## src/rtl/bomberman_pkg.sv

```systemverilog
// Shared grid geometry, FSM state type, palette and tile classification for the
// Bomber-Man object pipeline.
package bomberman_pkg;

  localparam int TILE_SHIFT = 5;
  localparam int GRID_W     = 20;
  localparam int GRID_H     = 15;

  typedef enum logic [1:0] {
    IDLE  = 2'd0,
    ARMED = 2'd1,
    CALC  = 2'd2,
    BLAST = 2'd3
  } state_t;

  localparam logic [7:0] BOMB_RGB       = 8'h24;
  localparam logic [7:0] BOMB_BLINK_RGB = 8'hE0;
  localparam logic [7:0] BLAST_CORE_RGB = 8'hFC;
  localparam logic [7:0] BLAST_ARM_RGB  = 8'hF0;

  function automatic logic is_border(input logic [4:0] tx, input logic [3:0] ty);
    return (tx == 5'd0) || (tx == 5'(GRID_W - 1)) ||
           (ty == 4'd0) || (ty == 4'(GRID_H - 1));
  endfunction

  function automatic logic is_pillar(input logic [4:0] tx, input logic [3:0] ty);
    return !is_border(tx, ty) && !tx[0] && !ty[0];
  endfunction

endpackage

```

## src/rtl/blast_arm_calc.sv

```systemverilog
// Registered clip of the four blast arms against the playfield border and the
// pillar lattice; captures only while en is high.
module blast_arm_calc
  import bomberman_pkg::*;
#(
  parameter int RADIUS = 2
) (
  input  logic       clk,
  input  logic       reset,
  input  logic       en,
  input  logic [4:0] tileX,
  input  logic [3:0] tileY,
  output logic [2:0] armL,
  output logic [2:0] armR,
  output logic [2:0] armU,
  output logic [2:0] armD
);

  localparam logic signed [5:0] RAD = 6'(RADIUS);

  logic signed [5:0] tx;
  logic signed [5:0] ty;

  // Saturate the free room in one direction to [0, RADIUS].
  function automatic logic [2:0] clip(input logic signed [5:0] room);
    if (room <= 6'sd0)
      return 3'd0;
    else if (room < RAD)
      return room[2:0];
    else
      return RAD[2:0];
  endfunction

  assign tx = signed'({1'b0, tileX});
  assign ty = signed'({2'b0, tileY});

  // Horizontal arms die on an even row and vertical arms on an even column,
  // because the neighbouring tiles there are pillars.
  always_ff @(posedge clk) begin
    if (reset) begin
      armL <= '0;
      armR <= '0;
      armU <= '0;
      armD <= '0;
    end else if (en) begin
      armL <= tileY[0] ? clip(tx - 6'sd1)  : 3'd0;
      armR <= tileY[0] ? clip(6'sd18 - tx) : 3'd0;
      armU <= tileX[0] ? clip(ty - 6'sd1)  : 3'd0;
      armD <= tileX[0] ? clip(6'sd13 - ty) : 3'd0;
    end
  end

endmodule

```

## src/rtl/bomb_blast_ctrl.sv

```systemverilog
// Single-bomb lifecycle FSM plus bomb/blast drawing objects.
// Optional build macro BOMB_BLINK_EN makes the bomb flash near the end of its fuse.
module bomb_blast_ctrl
  import bomberman_pkg::*;
#(
  parameter int FUSE_FRAMES  = 120,
  parameter int BLAST_FRAMES = 30,
  parameter int RADIUS       = 2
) (
  input  logic        clk,
  input  logic        reset,
  input  logic        startOfFrame,
  input  logic        placeBomb,
  input  logic [4:0]  playerTileX,
  input  logic [3:0]  playerTileY,
  input  logic        detonateNow,
  input  logic [10:0] pixelX,
  input  logic [10:0] pixelY,
  output logic        bombDR,
  output logic [7:0]  bombRGB,
  output logic        blastDR,
  output logic [7:0]  blastRGB,
  output logic        blastActive,
  output logic [4:0]  bombTileX,
  output logic [3:0]  bombTileY,
  output logic [2:0]  armL,
  output logic [2:0]  armR,
  output logic [2:0]  armU,
  output logic [2:0]  armD
);

  localparam int CNT_W = 16;

  state_t           state;
  logic [CNT_W-1:0] fuseCnt;
  logic [CNT_W-1:0] blastCnt;
  logic             place_ok;

  assign place_ok = (playerTileX < 5'(GRID_W)) && (playerTileY < 4'(GRID_H)) &&
                    !is_border(playerTileX, playerTileY) &&
                    !is_pillar(playerTileX, playerTileY);

  always_ff @(posedge clk) begin
    if (reset) begin
      state     <= IDLE;
      fuseCnt   <= '0;
      blastCnt  <= '0;
      bombTileX <= '0;
      bombTileY <= '0;
    end else begin
      case (state)
        IDLE: begin
          if (placeBomb && place_ok) begin
            bombTileX <= playerTileX;
            bombTileY <= playerTileY;
            fuseCnt   <= CNT_W'(FUSE_FRAMES);
            state     <= ARMED;
          end
        end
        ARMED: begin
          // A forced detonation wins over a coincident frame tick.
          if (detonateNow) begin
            state <= CALC;
          end else if (startOfFrame) begin
            if (fuseCnt <= CNT_W'(1)) begin
              fuseCnt <= '0;
              state   <= CALC;
            end else begin
              fuseCnt <= fuseCnt - CNT_W'(1);
            end
          end
        end
        CALC: begin
          blastCnt <= CNT_W'(BLAST_FRAMES);
          state    <= BLAST;
        end
        BLAST: begin
          if (startOfFrame) begin
            if (blastCnt <= CNT_W'(1)) begin
              blastCnt <= '0;
              state    <= IDLE;
            end else begin
              blastCnt <= blastCnt - CNT_W'(1);
            end
          end
        end
        default: state <= IDLE;
      endcase
    end
  end

  assign blastActive = (state == BLAST);

  blast_arm_calc #(
    .RADIUS(RADIUS)
  ) u_arm_calc (
    .clk  (clk),
    .reset(reset),
    .en   (state == CALC),
    .tileX(bombTileX),
    .tileY(bombTileY),
    .armL (armL),
    .armR (armR),
    .armU (armU),
    .armD (armD)
  );

  // Stage p0: pixel-to-tile hit tests in signed 6-bit tile space.
  logic              in_grid_p0;
  logic signed [5:0] ptx_p0, pty_p0, btx_p0, bty_p0;
  logic signed [5:0] al_p0, ar_p0, au_p0, ad_p0;
  logic              on_tile_p0, on_row_p0, on_col_p0;
  logic              bomb_hit_p0, blast_hit_p0;
  logic [7:0]        bomb_col_p0;

  assign in_grid_p0 = (pixelX < 11'(GRID_W << TILE_SHIFT)) &&
                      (pixelY < 11'(GRID_H << TILE_SHIFT));
  assign ptx_p0 = signed'({1'b0, pixelX[9:5]});
  assign pty_p0 = signed'({2'b0, pixelY[8:5]});
  assign btx_p0 = signed'({1'b0, bombTileX});
  assign bty_p0 = signed'({2'b0, bombTileY});
  assign al_p0  = signed'({3'b0, armL});
  assign ar_p0  = signed'({3'b0, armR});
  assign au_p0  = signed'({3'b0, armU});
  assign ad_p0  = signed'({3'b0, armD});

  assign on_tile_p0 = (ptx_p0 == btx_p0) && (pty_p0 == bty_p0);
  assign on_row_p0  = (pty_p0 == bty_p0) &&
                      (ptx_p0 >= btx_p0 - al_p0) && (ptx_p0 <= btx_p0 + ar_p0);
  assign on_col_p0  = (ptx_p0 == btx_p0) &&
                      (pty_p0 >= bty_p0 - au_p0) && (pty_p0 <= bty_p0 + ad_p0);

  assign bomb_hit_p0 = (state == ARMED) && in_grid_p0 && on_tile_p0 &&
                       (pixelX[4:0] >= 5'd4) && (pixelX[4:0] <= 5'd27) &&
                       (pixelY[4:0] >= 5'd4) && (pixelY[4:0] <= 5'd27);
  assign blast_hit_p0 = (state == BLAST) && in_grid_p0 && (on_row_p0 || on_col_p0);

`ifdef BOMB_BLINK_EN
  assign bomb_col_p0 = ((fuseCnt <= CNT_W'(32)) && fuseCnt[2]) ? BOMB_BLINK_RGB : BOMB_RGB;
`else
  assign bomb_col_p0 = BOMB_RGB;
`endif

  // Stage p1: registered draw requests and colours for the priority mux.
  always_ff @(posedge clk) begin
    if (reset) begin
      bombDR   <= 1'b0;
      bombRGB  <= '0;
      blastDR  <= 1'b0;
      blastRGB <= '0;
    end else begin
      bombDR   <= bomb_hit_p0;
      bombRGB  <= bomb_hit_p0 ? bomb_col_p0 : 8'h00;
      blastDR  <= blast_hit_p0;
      blastRGB <= blast_hit_p0 ? (on_tile_p0 ? BLAST_CORE_RGB : BLAST_ARM_RGB) : 8'h00;
    end
  end

endmodule

```

## config.mk

```make
export PLATFORM = asap7
export DESIGN_NAME = bomb_blast_ctrl
export DESIGN_NICKNAME = d
export VERILOG_FILES = /design/src/rtl/bomberman_pkg.sv /design/src/rtl/blast_arm_calc.sv /design/src/rtl/bomb_blast_ctrl.sv
export SDC_FILE = /design/constraint.sdc
export NUM_CORES = 1
export LEC_CHECK = 0
export CORE_ASPECT_RATIO = 1.75
export CORE_MARGIN = 2
export CORE_UTILIZATION = 35
export CORNER = WC
export CTS_BUF_LIST = BUFx2_ASAP7_75t_R BUFx4_ASAP7_75t_R BUFx8_ASAP7_75t_R
export DETAILED_ROUTE_END_ITERATION = 8
export DONT_BUFFER_PORTS = 1
export GPL_TIMING_DRIVEN = 0
export SLEW_MARGIN = 20
export SYNTH_ARGS = -nofsm -noshare
export SYNTH_HDL_FRONTEND = slang
export SYNTH_SLANG_ARGS = --single-unit
```

## constraint.sdc

```tcl
# times in ps, capacitances in fF
create_clock -name clk -period 610 [get_ports clk]
set_clock_uncertainty 5 [all_clocks]
set_input_delay 122 -clock clk [delete_from_list [all_inputs] [get_ports clk]]
set_output_delay 122 -clock clk [all_outputs]
set_load 0.5 [all_outputs]
```

# Yosys cells after proc, flatten, opt, wreduce, memory -nomap -nowiden
# Index checks and enable logic that the tools add are counted.
# Widths: inputs -> output; s select.
dict set report word_totals {
  register_bits 73
  input_bits 36
}
dict set report op_classes {
  addsub 10
  magnitude_cmp 22
  n_eq_ne 14
  muxes 29
  n_bitwise 1
  reduce_logical 38
}
# operator n
set op_table {}
lappend op_table {{$mux 16} 6}
lappend op_table {{$pmux 16 s2} 2}
lappend op_table {{$mux 3} 12}
lappend op_table {{$le 16x1->1 const B} 2}
lappend op_table {{$sub 16x1->16 const B} 2}
lappend op_table {{$le 6x1->1 const B} 4}
lappend op_table {{$lt 6x3->1 const B} 4}
lappend op_table {{$logic_and 1x1->1} 20}
lappend op_table {{$mux 2} 6}
lappend op_table {{$lt 11x10->1 const B} 1}
lappend op_table {{$lt 11x9->1 const B} 1}
lappend op_table {{$ge 5x3->1 const B} 2}
lappend op_table {{$le 5x5->1 const B} 2}
lappend op_table {{$ne 2x2->1 const B} 4}
lappend op_table {{$pmux 2 s4} 1}
lappend op_table {{$add 5x3->6} 1}
lappend op_table {{$ge 6x6->1} 1}
lappend op_table {{$le 6x6->1} 1}
lappend op_table {{$mux 6} 1}
lappend op_table {{$ne 3x3->1 const B} 2}
lappend op_table {{$sub 5x1->6 const B} 1}
lappend op_table {{$sub 5x3->6} 1}
lappend op_table {{$sub 5x5->6 const A} 1}
lappend op_table {{$add 4x3->5} 1}
lappend op_table {{other kinds (26)} 35}

# Depth between registers and ports, before layout
# Gate-level depths: netlist (run 1).
dict set report depth {
  ltp_word 12
  ltp_mapped 10
  depth_no_buf 9
}

# Cells and area by module
# Synthesis (run 1) repeated with hierarchy kept, for this count alone.
dict set report unflattened {
  cells_unflattened 470
  area_unflattened_um2 57.212
}
# module n_inst cells_each area_each_um2
set by_module_without_submodules {}
lappend by_module_without_submodules {bomb_blast_ctrl 1 412 50.491}
lappend by_module_without_submodules {blast_arm_calc 1 58 6.721}

# Worst setup path after synthesis (run 1)
# OpenSTA, ideal clock, no wires.
dict set report synth_path {
  path_kind {register to register}
  start {reg bombTileY[0]}
  end {reg blastDR}
  t_arrival_ps 545.0
  required_ps 597.1
  slack_ps 52.1
  stages_incl_launch_ff 11
  n_path_buf 2
  cell_sequence {DFFHQNx1 BUFx3 OR2x2 FAx1 INVx1 OA211x2 AOI221x1 OR4x1 OA211x2 OA211x2 BUFx6f}
}
dict set report synth_between {
  elab_chain_len 6
  elab_cells_between_ends 11
  classes_between {2 x add/sub; 2 x order compare; 1 x eq/ne; 6 x reduce/logical}
}
# item line
set synth_lines {}
lappend synth_lines {{from (decl)} bomb_blast_ctrl.sv:25} ;# output logic [3:0] bombTileY,
lappend synth_lines {{from (signal assigned)} bomb_blast_ctrl.sv:55} ;# bombTileY <= playerTileY;
lappend synth_lines {{$sub 4x3->5} bomb_blast_ctrl.sv:131} ;# (pty_p0 >= bty_p0 - au_p0) && (pty_p0 <= bty_p0 + ad_p0);
lappend synth_lines {{$ge 5x5->1} bomb_blast_ctrl.sv:131}
lappend synth_lines {{$logic_and 1x1->1} bomb_blast_ctrl.sv:130} ;# assign on_col_p0 = (ptx_p0 == btx_p0) &&
lappend synth_lines {{$logic_and 1x1->1} bomb_blast_ctrl.sv:131}
lappend synth_lines {{$logic_or 1x1->1 *} bomb_blast_ctrl.sv:136} ;# assign blast_hit_p0 = (state == BLAST) && in_grid_p0 && (on_row_p0 || on_col_p0);
lappend synth_lines {{$logic_and 1x1->1 *} bomb_blast_ctrl.sv:136}
lappend synth_lines {{to (signal assigned)} bomb_blast_ctrl.sv:154} ;# blastDR <= blast_hit_p0;
lappend synth_lines {{to (decl)} bomb_blast_ctrl.sv:21} ;# output logic blastDR,
# Mark *: on every way between the ends. The rest lies on a longest branch, timed or not.
# A chain may end at the register's enable or synchronous reset.

# Worst setup path in the final report (run 1)
dict set report layout_path {
  start {reg bombTileX[0]}
  end {reg blastRGB[3]}
}
dict set report layout_between {
  elab_chain_len 8
  elab_cells_between_ends 15
  classes_between {2 x add/sub; 2 x order compare; 1 x eq/ne; 1 x mux; 1 x bitwise; 8 x reduce/logical}
}
# item line
set layout_lines {}
lappend layout_lines {{from (decl)} bomb_blast_ctrl.sv:24} ;# output logic [4:0] bombTileX,
lappend layout_lines {{from (signal assigned)} bomb_blast_ctrl.sv:54} ;# bombTileX <= playerTileX;
lappend layout_lines {{$sub 5x3->6} bomb_blast_ctrl.sv:129} ;# (ptx_p0 >= btx_p0 - al_p0) && (ptx_p0 <= btx_p0 + ar_p0);
lappend layout_lines {{$ge 6x6->1} bomb_blast_ctrl.sv:129}
lappend layout_lines {{$logic_and 1x1->1} bomb_blast_ctrl.sv:128} ;# assign on_row_p0 = (pty_p0 == bty_p0) &&
lappend layout_lines {{$logic_and 1x1->1} bomb_blast_ctrl.sv:129}
lappend layout_lines {{$logic_or 1x1->1} bomb_blast_ctrl.sv:136}
lappend layout_lines {{$logic_and 1x1->1} bomb_blast_ctrl.sv:136}
lappend layout_lines {{$not 1->1 (no source line)} n/a}
lappend layout_lines {{$reduce_or 2->1 (no source line)} n/a}
lappend layout_lines {{to (signal assigned)} bomb_blast_ctrl.sv:155} ;# blastRGB <= blast_hit_p0 ? (on_tile_p0 ? BLAST_CORE_RGB : BLAST_ARM_RGB) : 8'h00;
lappend layout_lines {{to (decl)} bomb_blast_ctrl.sv:22} ;# output logic [7:0] blastRGB,
# Parallel ways exist; a longest one is shown, timed or not.

==> qor.csv, run 1 <==
stage;metric;value;unit
clock_tree;CTS sink cnt;55;
clock_tree;post-CTS sizing;0;
clock_tree;Post-CTS Setup Inserts;0;
setup_path;critical path's slowest cell;DFFHQNx1;
status;status;finished clean;
sta;fmax;1.69;GHz
grt;grt ovf;0;
grt;vias in the first global route;3814;
setup_path;CP Capture Type;flip-flop;
place;hpwl dp;1.03;mm
sta;fin. max-slew vios;0;
clock_tree;CTS tree;built;
clock_tree;Clock transition at path regs;48;ps
setup_path;R2R Setup Slk;19;ps
grt;largest net degree at the start of global routing;18;
sta;period utilization;96.8;%
layout;most frequent cells in the layout;DFFHQNx1, INVx1, BUFx2;
layout;Antenna Cells;0;
floorplan;Die ar.;284;sq um
layout;area delta synth->final;8.84;%
clock_tree;Num CTS Buffers;5;
grt;All-Layer GR Usage;5.32;%
detailed_routing;vias per cell;6.51;
detailed_routing;# DRC;0;
setup_path;slowest stage delay, CP;101;ps
detailed_routing;DRT Wirelength;1.26;mm
clock_tree;Clock Tree Root;BUFx4;
synthesis;FFs w/ async S/R, synth;0;%
grt;global-route wire length before repair;1.95;mm
detailed_routing;antenna viol nets, final;0;
pwr;peak supply drop;0.00139;V
clock_tree;H-Tree Depth;2;
synthesis;library cells used by synthesis;46;
layout;share of cells above drive strength 1;40.0;%
setup_path;delay-heaviest family, CP;buffers and inverters;
setup_path;CP Class;reg -> reg;
sta;setup TNS;0;ps
setup_path;Arrival @ worst endpoint;658;ps
layout;Finished Core Util;39.2;%
sta;Final Hold Vio Count;0;
floorplan;Initial Utilization;36.0;%
sta;Worst Max-Slew Pin Slew;142;ps
sta;slew margin rel.;55.6;%
floorplan;Die X;13.6;um
sta;Final setup viols;0;
place;Placement Setup Slack;9.30;ps
floorplan;Die Height;20.8;um
synthesis;number of synthesized register bits;55;
setup_path;Bufs and invs on worst path;3;
place;PortBufs;0;
place;GPL Wtd Cong;0.539;
clock_tree;Worst-Skew Late Latency;88;ps
synthesis;syn_area_per_cell;0.122;sq um
setup_path;Cell Chain, Critical Path;BUFx2 -> NAND2x1 -> FAx1 -> BUFx2 -> XOR2x2 -> AO221x1 -> AO221x1 -> AND4x1 -> OA211x2 -> BUFx6f;
setup_path;startpoint type of the worst setup path;flip-flop;
sta;Final min period;591;ps
job;max cap viols;0;
synthesis;Post-Synthesis Cell Area;56.7;sq um
synthesis;most common flop cell mapped by yosys;DFFHQNx1;
detailed_routing;Via Count;3953;
synthesis;sequential fraction of the synthesis area;28.3;%
setup_path;Worst Path Required;677;ps
pwr;Leakage;805;nW
detailed_routing;starting DRC count in detailed routing;32;
layout;Nets;524;
layout;most common cell after layout, fill and taps aside;DFFHQNx1;
clock_tree;Longest Clk Path Bufs;2;
clock_tree;CTS Hold Bufs;0;
setup_path;CP Max Fanout;10;
detailed_routing;WL/cell;2.08;um
floorplan;core box area;157;sq um
floorplan;FP Rows;61;
detailed_routing;DR pass1 iterations;4;
sta;fin worst setup slack;19.3;ps
floorplan;Top-Level Pins;76;
synthesis;Cells after Synth;463;
synthesis;Synth warnings;1;
worst_hold_path;hold crit path type;in -> reg;
pwr;PwrDens;4680;mW/mm^2
kinds of logic after synthesis:
group           after synthesis  share of synthesized area [%]
compound gates              131                           26.9
flops                        55                           28.3
simple gates                140                           23.9
buf+inv                     108                           12.5
xor+xnor                     23                           6.61
fa+ha+maj                     5                           1.67
other cells                   1                         0.0771
Yosys cell counts, types with 11 or more instances:
library cell  instances  area, sq um
DFFHQNx1             55         16.0
INVx1                48         2.10
BUFx2                42         3.06
OA21x2               30         3.06
OA211x2              29         3.38
NAND2x1              28         2.45
AO21x1               27         2.36
AND3x1               23         2.01
AND2x2               20         1.75
NOR2x1               17         1.49
AND4x1               11         1.12
AOI21x1              11         1.28
worst paths after layout:
path                start           to  depth (start not counted)
max reg2reg  bombTileX[0]  blastRGB[3]                         10
max          bombTileX[0]  blastRGB[3]                         10
min reg2reg   fuseCnt[15]  fuseCnt[15]                          1
min                 reset   fuseCnt[4]                          3
worst min-delay path: cells and delay by family:
kind | cells | cell delay, ps
buffers and inverters | 1 | 10
AOI/OAI and AO/OA | 2 | 40
registers in the layout, indices dropped and copies added (netlist names):
register	flops
bombTileX	5
fuseCnt	16
blastDR	1
u_arm_calc.armU	2
u_arm_calc.armR	2
u_arm_calc.armL	2
bombTileY	4
blastRGB	2
bombRGB	1
blastCnt	16
u_arm_calc.armD	2
state	2
stage by stage:
stage	cells	instance area [sq um]	power, mW	hold WS, ps
global placement	596	60.7	0.247	71.9
detailed placement	596	60.7	0.249	73.8
finish	607	61.7	0.289	51.2
CTS	604	61.5	0.289	50.0
floorplan	474	57.2	0.234	69.9
global route	607	61.7	0.300	48.8
area by class of cell:
class	count	area, sq um
plain buffers	57	4.78
clock buffers	5	0.510
clock inverters	3	0.233
fillers	819	95.7
inverters	51	2.29
multi-input cells	299	33.5
flip-flops and latches	55	16.0
well taps	122	3.56
tie cells	12	0.525
repair buffers	3	0.233
metal layers:
layer  wire [um]  up-vias  GRT usage (%)  share of wire [%]
M7             0        -              0                  0
M6             0        0              0                  0
M5            49        0           1.57                3.9
M4           116       37           2.49                9.2
M3           687      151           12.2                 54
M2           411     2174           9.31                 33
M1             -     1591              -                  -
power by group:
| group | internal [mW] | switching (mW) | leakage (nW) |
|---|---|---|---|
| logic | 0.0705 | 0.0642 | 651 |
| clock network | 0.0135 | 0.0285 | 11.8 |
| registers | 0.101 | 0.0109 | 143 |
No activity file was read; power rests on OpenSTA's default activity.
==> inputs of run 2 (changes only) <==
RECOVER_POWER = 50   (was unset)
==> run 2 against run 1 <==
Non-clock buffer count stayed put; cell count unchanged; critical path type unchanged; highest routed layer unchanged; flip-flop and latch count unchanged; fmax shrank 0.24%; global-route usage unchanged; die area unchanged; critical path depth is the same; clock power hardly changed; first-iteration DRC count down 19%; power decreased by 0.48%; core utilization down 0.17 points; via count up 0.33%.
==> qor.csv, run 2 (same netlist as run 1, synthesis figures left out) <==
stage;metric;value;unit
setup_path;CP Capture Type;flip-flop;
place;placed cell areas;60.7;sq um
clock_tree;Clock transition at path regs;48;ps
layout;Nets;524;
setup_path;Arrival @ worst endpoint;660;ps
grt;largest net degree at the start of global routing;18;
place;PortBufs;0;
pwr;PwrDens;4680;mW/mm^2
grt;grt ovf;0;
layout;most common cell after layout, fill and taps aside;DFFHQNx1;
pwr;switching part of the total;35.8;%
clock_tree;Num CTS Buffers;5;
clock_tree;post-CTS sizing;0;
layout;final-layout fill cell count;822;
sta;fmax;1.69;GHz
layout;post-route cell area;61.5;sq um
worst_hold_path;Hold Path Stages;3;
pwr;Gate power share;46.6;%
pwr;Clock power frac;14.6;%
setup_path;critical path's slowest cell;DFFHQNx1;
layout;area delta synth->final;8.38;%
sta;fin. max-slew vios;0;
floorplan;Die X;13.6;um
layout;most frequent cells in the layout;DFFHQNx1, INVx1, BUFx2;
sta;Final setup viols;0;
setup_path;reg2reg path depth;10;
worst_hold_path;hold endpoint;fuseCnt[4];
detailed_routing;WL/cell;2.08;um
detailed_routing;wl on M2;407;um
detailed_routing;starting DRC count in detailed routing;26;
grt;All-Layer GR Usage;5.32;%
detailed_routing;vias per cell;6.53;
setup_path;CP Max Fanout;10;
grt;global-route wire length before repair;1.95;mm
layout;largest registers;blastCnt (16), fuseCnt (16), bombTileX (5);
worst_hold_path;hold path startpoint;reset;
floorplan;FP Rows;61;
layout;multi-input logic area;33.4;sq um
floorplan;core box area;157;sq um
job;max cap viols;0;
sta;Worst Max-Slew Pin Slew;169;ps
detailed_routing;antenna viol nets, final;0;
pwr;Leakage;799;nW
layout;FF+latch area;16.0;sq um
pwr;peak supply drop;0.00139;V
detailed_routing;DR pass1 iterations;4;
setup_path;Worst Path Required;678;ps
floorplan;Initial Utilization;36.0;%
clock_tree;Worst-Skew Late Latency;88;ps
pwr;Reg power frac;38.8;%
pwr;P_int;0.184;mW
sta;period utilization;97.1;%
place;GPL Wtd Cong;0.539;
setup_path;CP Class;reg -> reg;
place;hpwl dp;1.03;mm
layout;Antenna Cells;0;
floorplan;Die Height;20.8;um
detailed_routing;routed length on M4;118;um
sta;slew margin rel.;47.3;%
clock_tree;Longest Clk Path Bufs;2;
setup_path;worst r2r src;bombTileX[0];
detailed_routing;Via Count;3966;
detailed_routing;# DRC;0;
sta;Final min period;592;ps
sta;setup TNS;0;ps
pwr;NetSw;0.103;mW
setup_path;Cell Chain, Critical Path;BUFx2 -> NAND2x1 -> FAx1 -> BUFx2 -> XOR2x2 -> AO221x1 -> AO221x1 -> AND4x1 -> OA211x2 -> BUFx6f;
floorplan;Top-Level Pins;76;
setup_path;R2R Setup Slk;18;ps
floorplan;Die ar.;284;sq um
detailed_routing;DRT Wirelength;1.26;mm
sta;Final Hold Vio Count;0;
setup_path;startpoint type of the worst setup path;flip-flop;
clock_tree;CTS sink cnt;55;
detailed_routing;M3 wire length;689;um
clock_tree;Clock Tree Root;BUFx4;
layout;share of cells above drive strength 1;39.6;%
setup_path;slowest stage delay, CP;101;ps
grt;vias in the first global route;3814;
worst_hold_path;hold crit path type;in -> reg;
clock_tree;H-Tree Depth;2;
clock_tree;CTS tree;built;
status;status;finished clean;
setup_path;r2r endpoint;blastRGB[3];
run 2: layout make-up:
type | count | share of cell area, %
Sequential cell | 55 | 26.1
Buffer | 57 | 7.59
Inverter | 51 | 3.70
Tap cell | 122 | 5.79
Timing Repair Buffer | 3 | 0.380
Clock buffer | 5 | 0.830
Clock inverter | 3 | 0.380
Multi-Input combinational cell | 299 | 54.4
Tie cell | 12 | 0.854
run 2: what timing repair did:
item	in CTS	in global routing
setup endpoints to repair	0	3
hold buffers	0	0
setup buffers	0	3
run 2: through the flow:
stage	instances	utilization (%)	hold WS, ps	setup slack (ps)	power, mW
floorplan	474	-	69.9	52.1	0.234
global placement	596	38.6	71.9	13.4	0.247
detailed placement	596	38.6	73.8	9.30	0.249
CTS	604	39.1	50.0	4.56	0.289
global route	607	39.0	48.8	-1.09	0.299
finish	607	39.0	51.4	17.8	0.288
run 2: how the worst max path moves through the flow:
stage,endpoint,slack (ps),from,cells after the start
after floorplan,blastDR,52,bombTileY[0],10
after global placement,blastRGB[6],13,bombTileX[0],10
after detailed placement,blastRGB[3],9,bombTileX[0],10
after CTS,blastRGB[3],5,bombTileX[0],10
after global routing,blastRGB[3],-1,bombTileX[0],10
final,blastRGB[3],18,bombTileX[0],10
run 2: power by group through the flow:
stage	sequential, mW	clock [mW]	combinational, mW
CTS	0.112	0.0434	0.134
detailed placement	0.116	0	0.133
global route	0.113	0.0458	0.141
floorplan	0.114	0	0.120
finish	0.112	0.0420	0.134
global placement	0.116	0	0.132
run 2: routing by layer:
layer | GRT usage (%) | part of all wire, % | vias to the layer above
M6 | 0 | 0 | 0
M7 | 0 | 0 | -
M2 | 9.31 | 32 | 2172
M3 | 12.2 | 55 | 163
M1 | - | - | 1592
M4 | 2.49 | 9.3 | 39
M5 | 1.57 | 3.9 | 0
run 2: worst max-delay path: cells and delay by family, from the launching register on:
family / cells / cell delay [ps]
AOI/OAI and AO/OA: 3 / 123
xor gates and xnor gates: 1 / 50
adders and majority gates: 1 / 57
buffers and inverters: 3 / 141
DFF: 1 / 101
and+or+nand+nor: 2 / 99
==> inputs of run 3 (changes only) <==
ABC_AREA = 1   (was unset)
==> run 3 against run 2 <==
First-iteration DRC count increased by 73%; critical path depth did not move; critical path type unchanged; synthesized cell count is 14% higher; critical endpoint unchanged; die area increased by 9.7%; combinational power is 17% higher.
==> qor.csv, run 3 <==
stage;metric;value;unit
pwr;P_int;0.179;mW
grt;global-route wire length before repair;2.17;mm
synthesis;most frequent cell after synthesis;NAND2x1;
status;status;finished clean;
layout;post-route cell area;68.8;sq um
clock_tree;Post-CTS Setup Inserts;0;
synthesis;Post-Synthesis Cell Area;64.0;sq um
detailed_routing;wl on M2;395;um
synthesis;most common flop cell mapped by yosys;DFFHQNx1;
pwr;Clock power frac;13.5;%
detailed_routing;WL/cell;2.04;um
detailed_routing;M3 wire length;794;um
setup_path;CP Capture Type;flip-flop;
pwr;peak supply drop;0.00144;V
grt;grt ovf;0;
clock_tree;CTS tree;built;
setup_path;worst r2r src;bombTileX[0];
place;PortBufs;0;
clock_tree;Num CTS Buffers;5;
pwr;total power;0.305;mW
setup_path;CP Class;reg -> reg;
synthesis;FFs w/ async S/R, synth;0;%
synthesis;sequential fraction of the synthesis area;25.0;%
synthesis;library cells used by synthesis;42;
sta;fmax;1.86;GHz
detailed_routing;vias per cell;6.31;
worst_hold_path;hold crit path type;in -> reg;
sta;slew margin rel.;43.7;%
detailed_routing;antenna viol nets, final;0;
worst_hold_path;Hold Path Stages;1;
job;max cap viols;0;
clock_tree;CTS sink cnt;55;
layout;share of cells above drive strength 1;28.3;%
floorplan;FP Rows;65;
setup_path;R2R Setup Slk;72;ps
detailed_routing;starting DRC count in detailed routing;45;
clock_tree;Clock Tree Root;BUFx4;
sta;setup TNS;0;ps
synthesis;Commonest cells post-synth;NAND2x1, AOI21x1, DFFHQNx1;
grt;vias in the first global route;4325;
sta;Final min period;538;ps
setup_path;Arrival @ worst endpoint;619;ps
layout;area delta synth->final;7.49;%
synthesis;top cell type's share of synthesized area;25.0;%
layout;Nets;584;
pwr;switching part of the total;40.9;%
place;GPL Wtd Cong;0.558;
detailed_routing;routed length on M4;141;um
floorplan;Initial Utilization;35.9;%
sta;fin. max-slew vios;0;
synthesis;Synth area leaders;DFFHQNx1, AOI21x1, NAND2x1;
floorplan;Die X;14.2;um
floorplan;Die Height;21.9;um
clock_tree;Longest Clk Path Bufs;2;
layout;Finished Core Util;38.6;%
synthesis;syn_area_per_cell;0.122;sq um
sta;Final setup viols;0;
setup_path;r2r endpoint;blastRGB[3];
setup_path;Worst Path Required;691;ps
setup_path;startpoint type of the worst setup path;flip-flop;
pwr;PwrDens;4430;mW/mm^2
detailed_routing;# DRC;0;
detailed_routing;DR pass1 iterations;4;
floorplan;Die ar.;311;sq um
clock_tree;Clock transition at path regs;46;ps
grt;All-Layer GR Usage;5.39;%
layout;largest registers;blastCnt (16), fuseCnt (16), bombTileX (5);
clock_tree;H-Tree Depth;2;
layout;most common cell after layout, fill and taps aside;NAND2x1;
synthesis;largest area contributor in the netlist;DFFHQNx1;
setup_path;reg2reg path depth;10;
clock_tree;post-CTS sizing;0;
pwr;Gate power share;51.6;%
floorplan;Top-Level Pins;76;
sta;period utilization;88.2;%
setup_path;CP Max Fanout;9;
worst_hold_path;hold path startpoint;playerTileX[3];
synthesis;Synth warnings;1;
detailed_routing;DRT Wirelength;1.38;mm
pwr;Reg power frac;34.9;%
sta;Worst Max-Slew Pin Slew;180;ps
pwr;Leakage;840;nW
clock_tree;Worst-Skew Late Latency;88;ps
detailed_routing;Via Count;4262;
sta;RSZ-0062 raised after global routing;no;
synthesis;number of synthesized register bits;55;
layout;Antenna Cells;0;
grt;largest net degree at the start of global routing;17;
place;placed cell areas;68.3;sq um
sta;worst hold margin;34.4;ps
pwr;NetSw;0.125;mW
floorplan;core box area;178;sq um
synthesis;Cells after Synth;526;
clock_tree;CTS Hold Bufs;0;
place;hpwl dp;1.17;mm
worst_hold_path;hold endpoint;bombTileX[3];
sta;Final Hold Vio Count;0;
layout;most frequent cells in the layout;NAND2x1, AOI21x1, DFFHQNx1;
-- run 3: cell count changes after synthesis, moves of 8 or more --
cell / change
BUFx2: -15
OA211x2: -26
NAND3x1: +12
OAI21x1: +15
NOR3x1: +8
NAND2x1: +37
NOR2x1: +18
AOI21x1: +47
AND3x1: -13
-- run 3: cells by family (layout without fill, tap and decap cells) --
logic type | after synthesis | count (layout) | share of synthesized area [%]
fa+ha+maj | 5 | 5 | 1.48
compound gates | 143 | 143 | 25.2
buf+inv | 101 | 109 | 10.4
xor+xnor | 23 | 23 | 5.76
other cells | 1 | 12 | 0.0683
simple gates | 198 | 198 | 32.0
flops | 55 | 55 | 25.0
-- run 3: worst max-delay path by stage --
stage / start / end / slack [ps] / cells past startpoint
6_report: bombTileX[0] / blastRGB[3] / 72 / 10
5_1_grt: bombTileX[0] / blastRGB[3] / 41 / 10
4_1_cts: bombTileX[1] / blastRGB[3] / 63 / 8
3_5_place_dp: bombTileX[1] / blastRGB[3] / 70 / 8
3_3_place_gp: bombTileX[0] / blastRGB[3] / 82 / 10
2_1_floorplan: bombTileX[0] / blastRGB[3] / 138 / 10
-- run 3: power groups by stage --
stage	clock network, mW	registers (mW)	logic [mW]
after floorplan	0	0.109	0.144
after global placement	0	0.110	0.157
after detailed placement	0	0.111	0.158
after CTS	0.0425	0.107	0.159
after global routing	0.0446	0.107	0.165
final	0.0411	0.106	0.157
-- run 3: metrics by stage --
step / setup WS [ps] / instances
6_report: 72.0 / 675
4_1_cts: 62.9 / 675
5_1_grt: 41.1 / 675
3_5_place_dp: 70.3 / 667
2_1_floorplan: 138 / 537
3_3_place_gp: 82.2 / 667
-- run 3: critical path, cell delays in order (launching register included) --
cell      delay (ps)
DFFHQNx1          80
BUFx2             53
INVx1             54
NAND2x1           42
FAx1             110
NAND2x1           47
OAI21x1           25
NOR2x1            25
OAI21x1           19
NAND3x1           40
AOI211x1          35
-- run 3: per-layer routing --
metal | GRT usage, % | vias to the layer above
M1 | - | 1730
M2 | 8.62 | 2313
M3 | 13.1 | 179
M4 | 2.59 | 38
M5 | 1.33 | 2
M6 | 0 | 0
M7 | 0 | -
-- run 3: area by class of cell --
class                      count  area [sq um]
buffer                        40          3.70
inverter                      61          2.80
multi-input combinational    369          41.2
clock inverter                 2         0.146
tie                           12         0.525
sequential                    55          16.0
clock buffer                   6         0.583
tap                          130          3.79
fill                         890           109
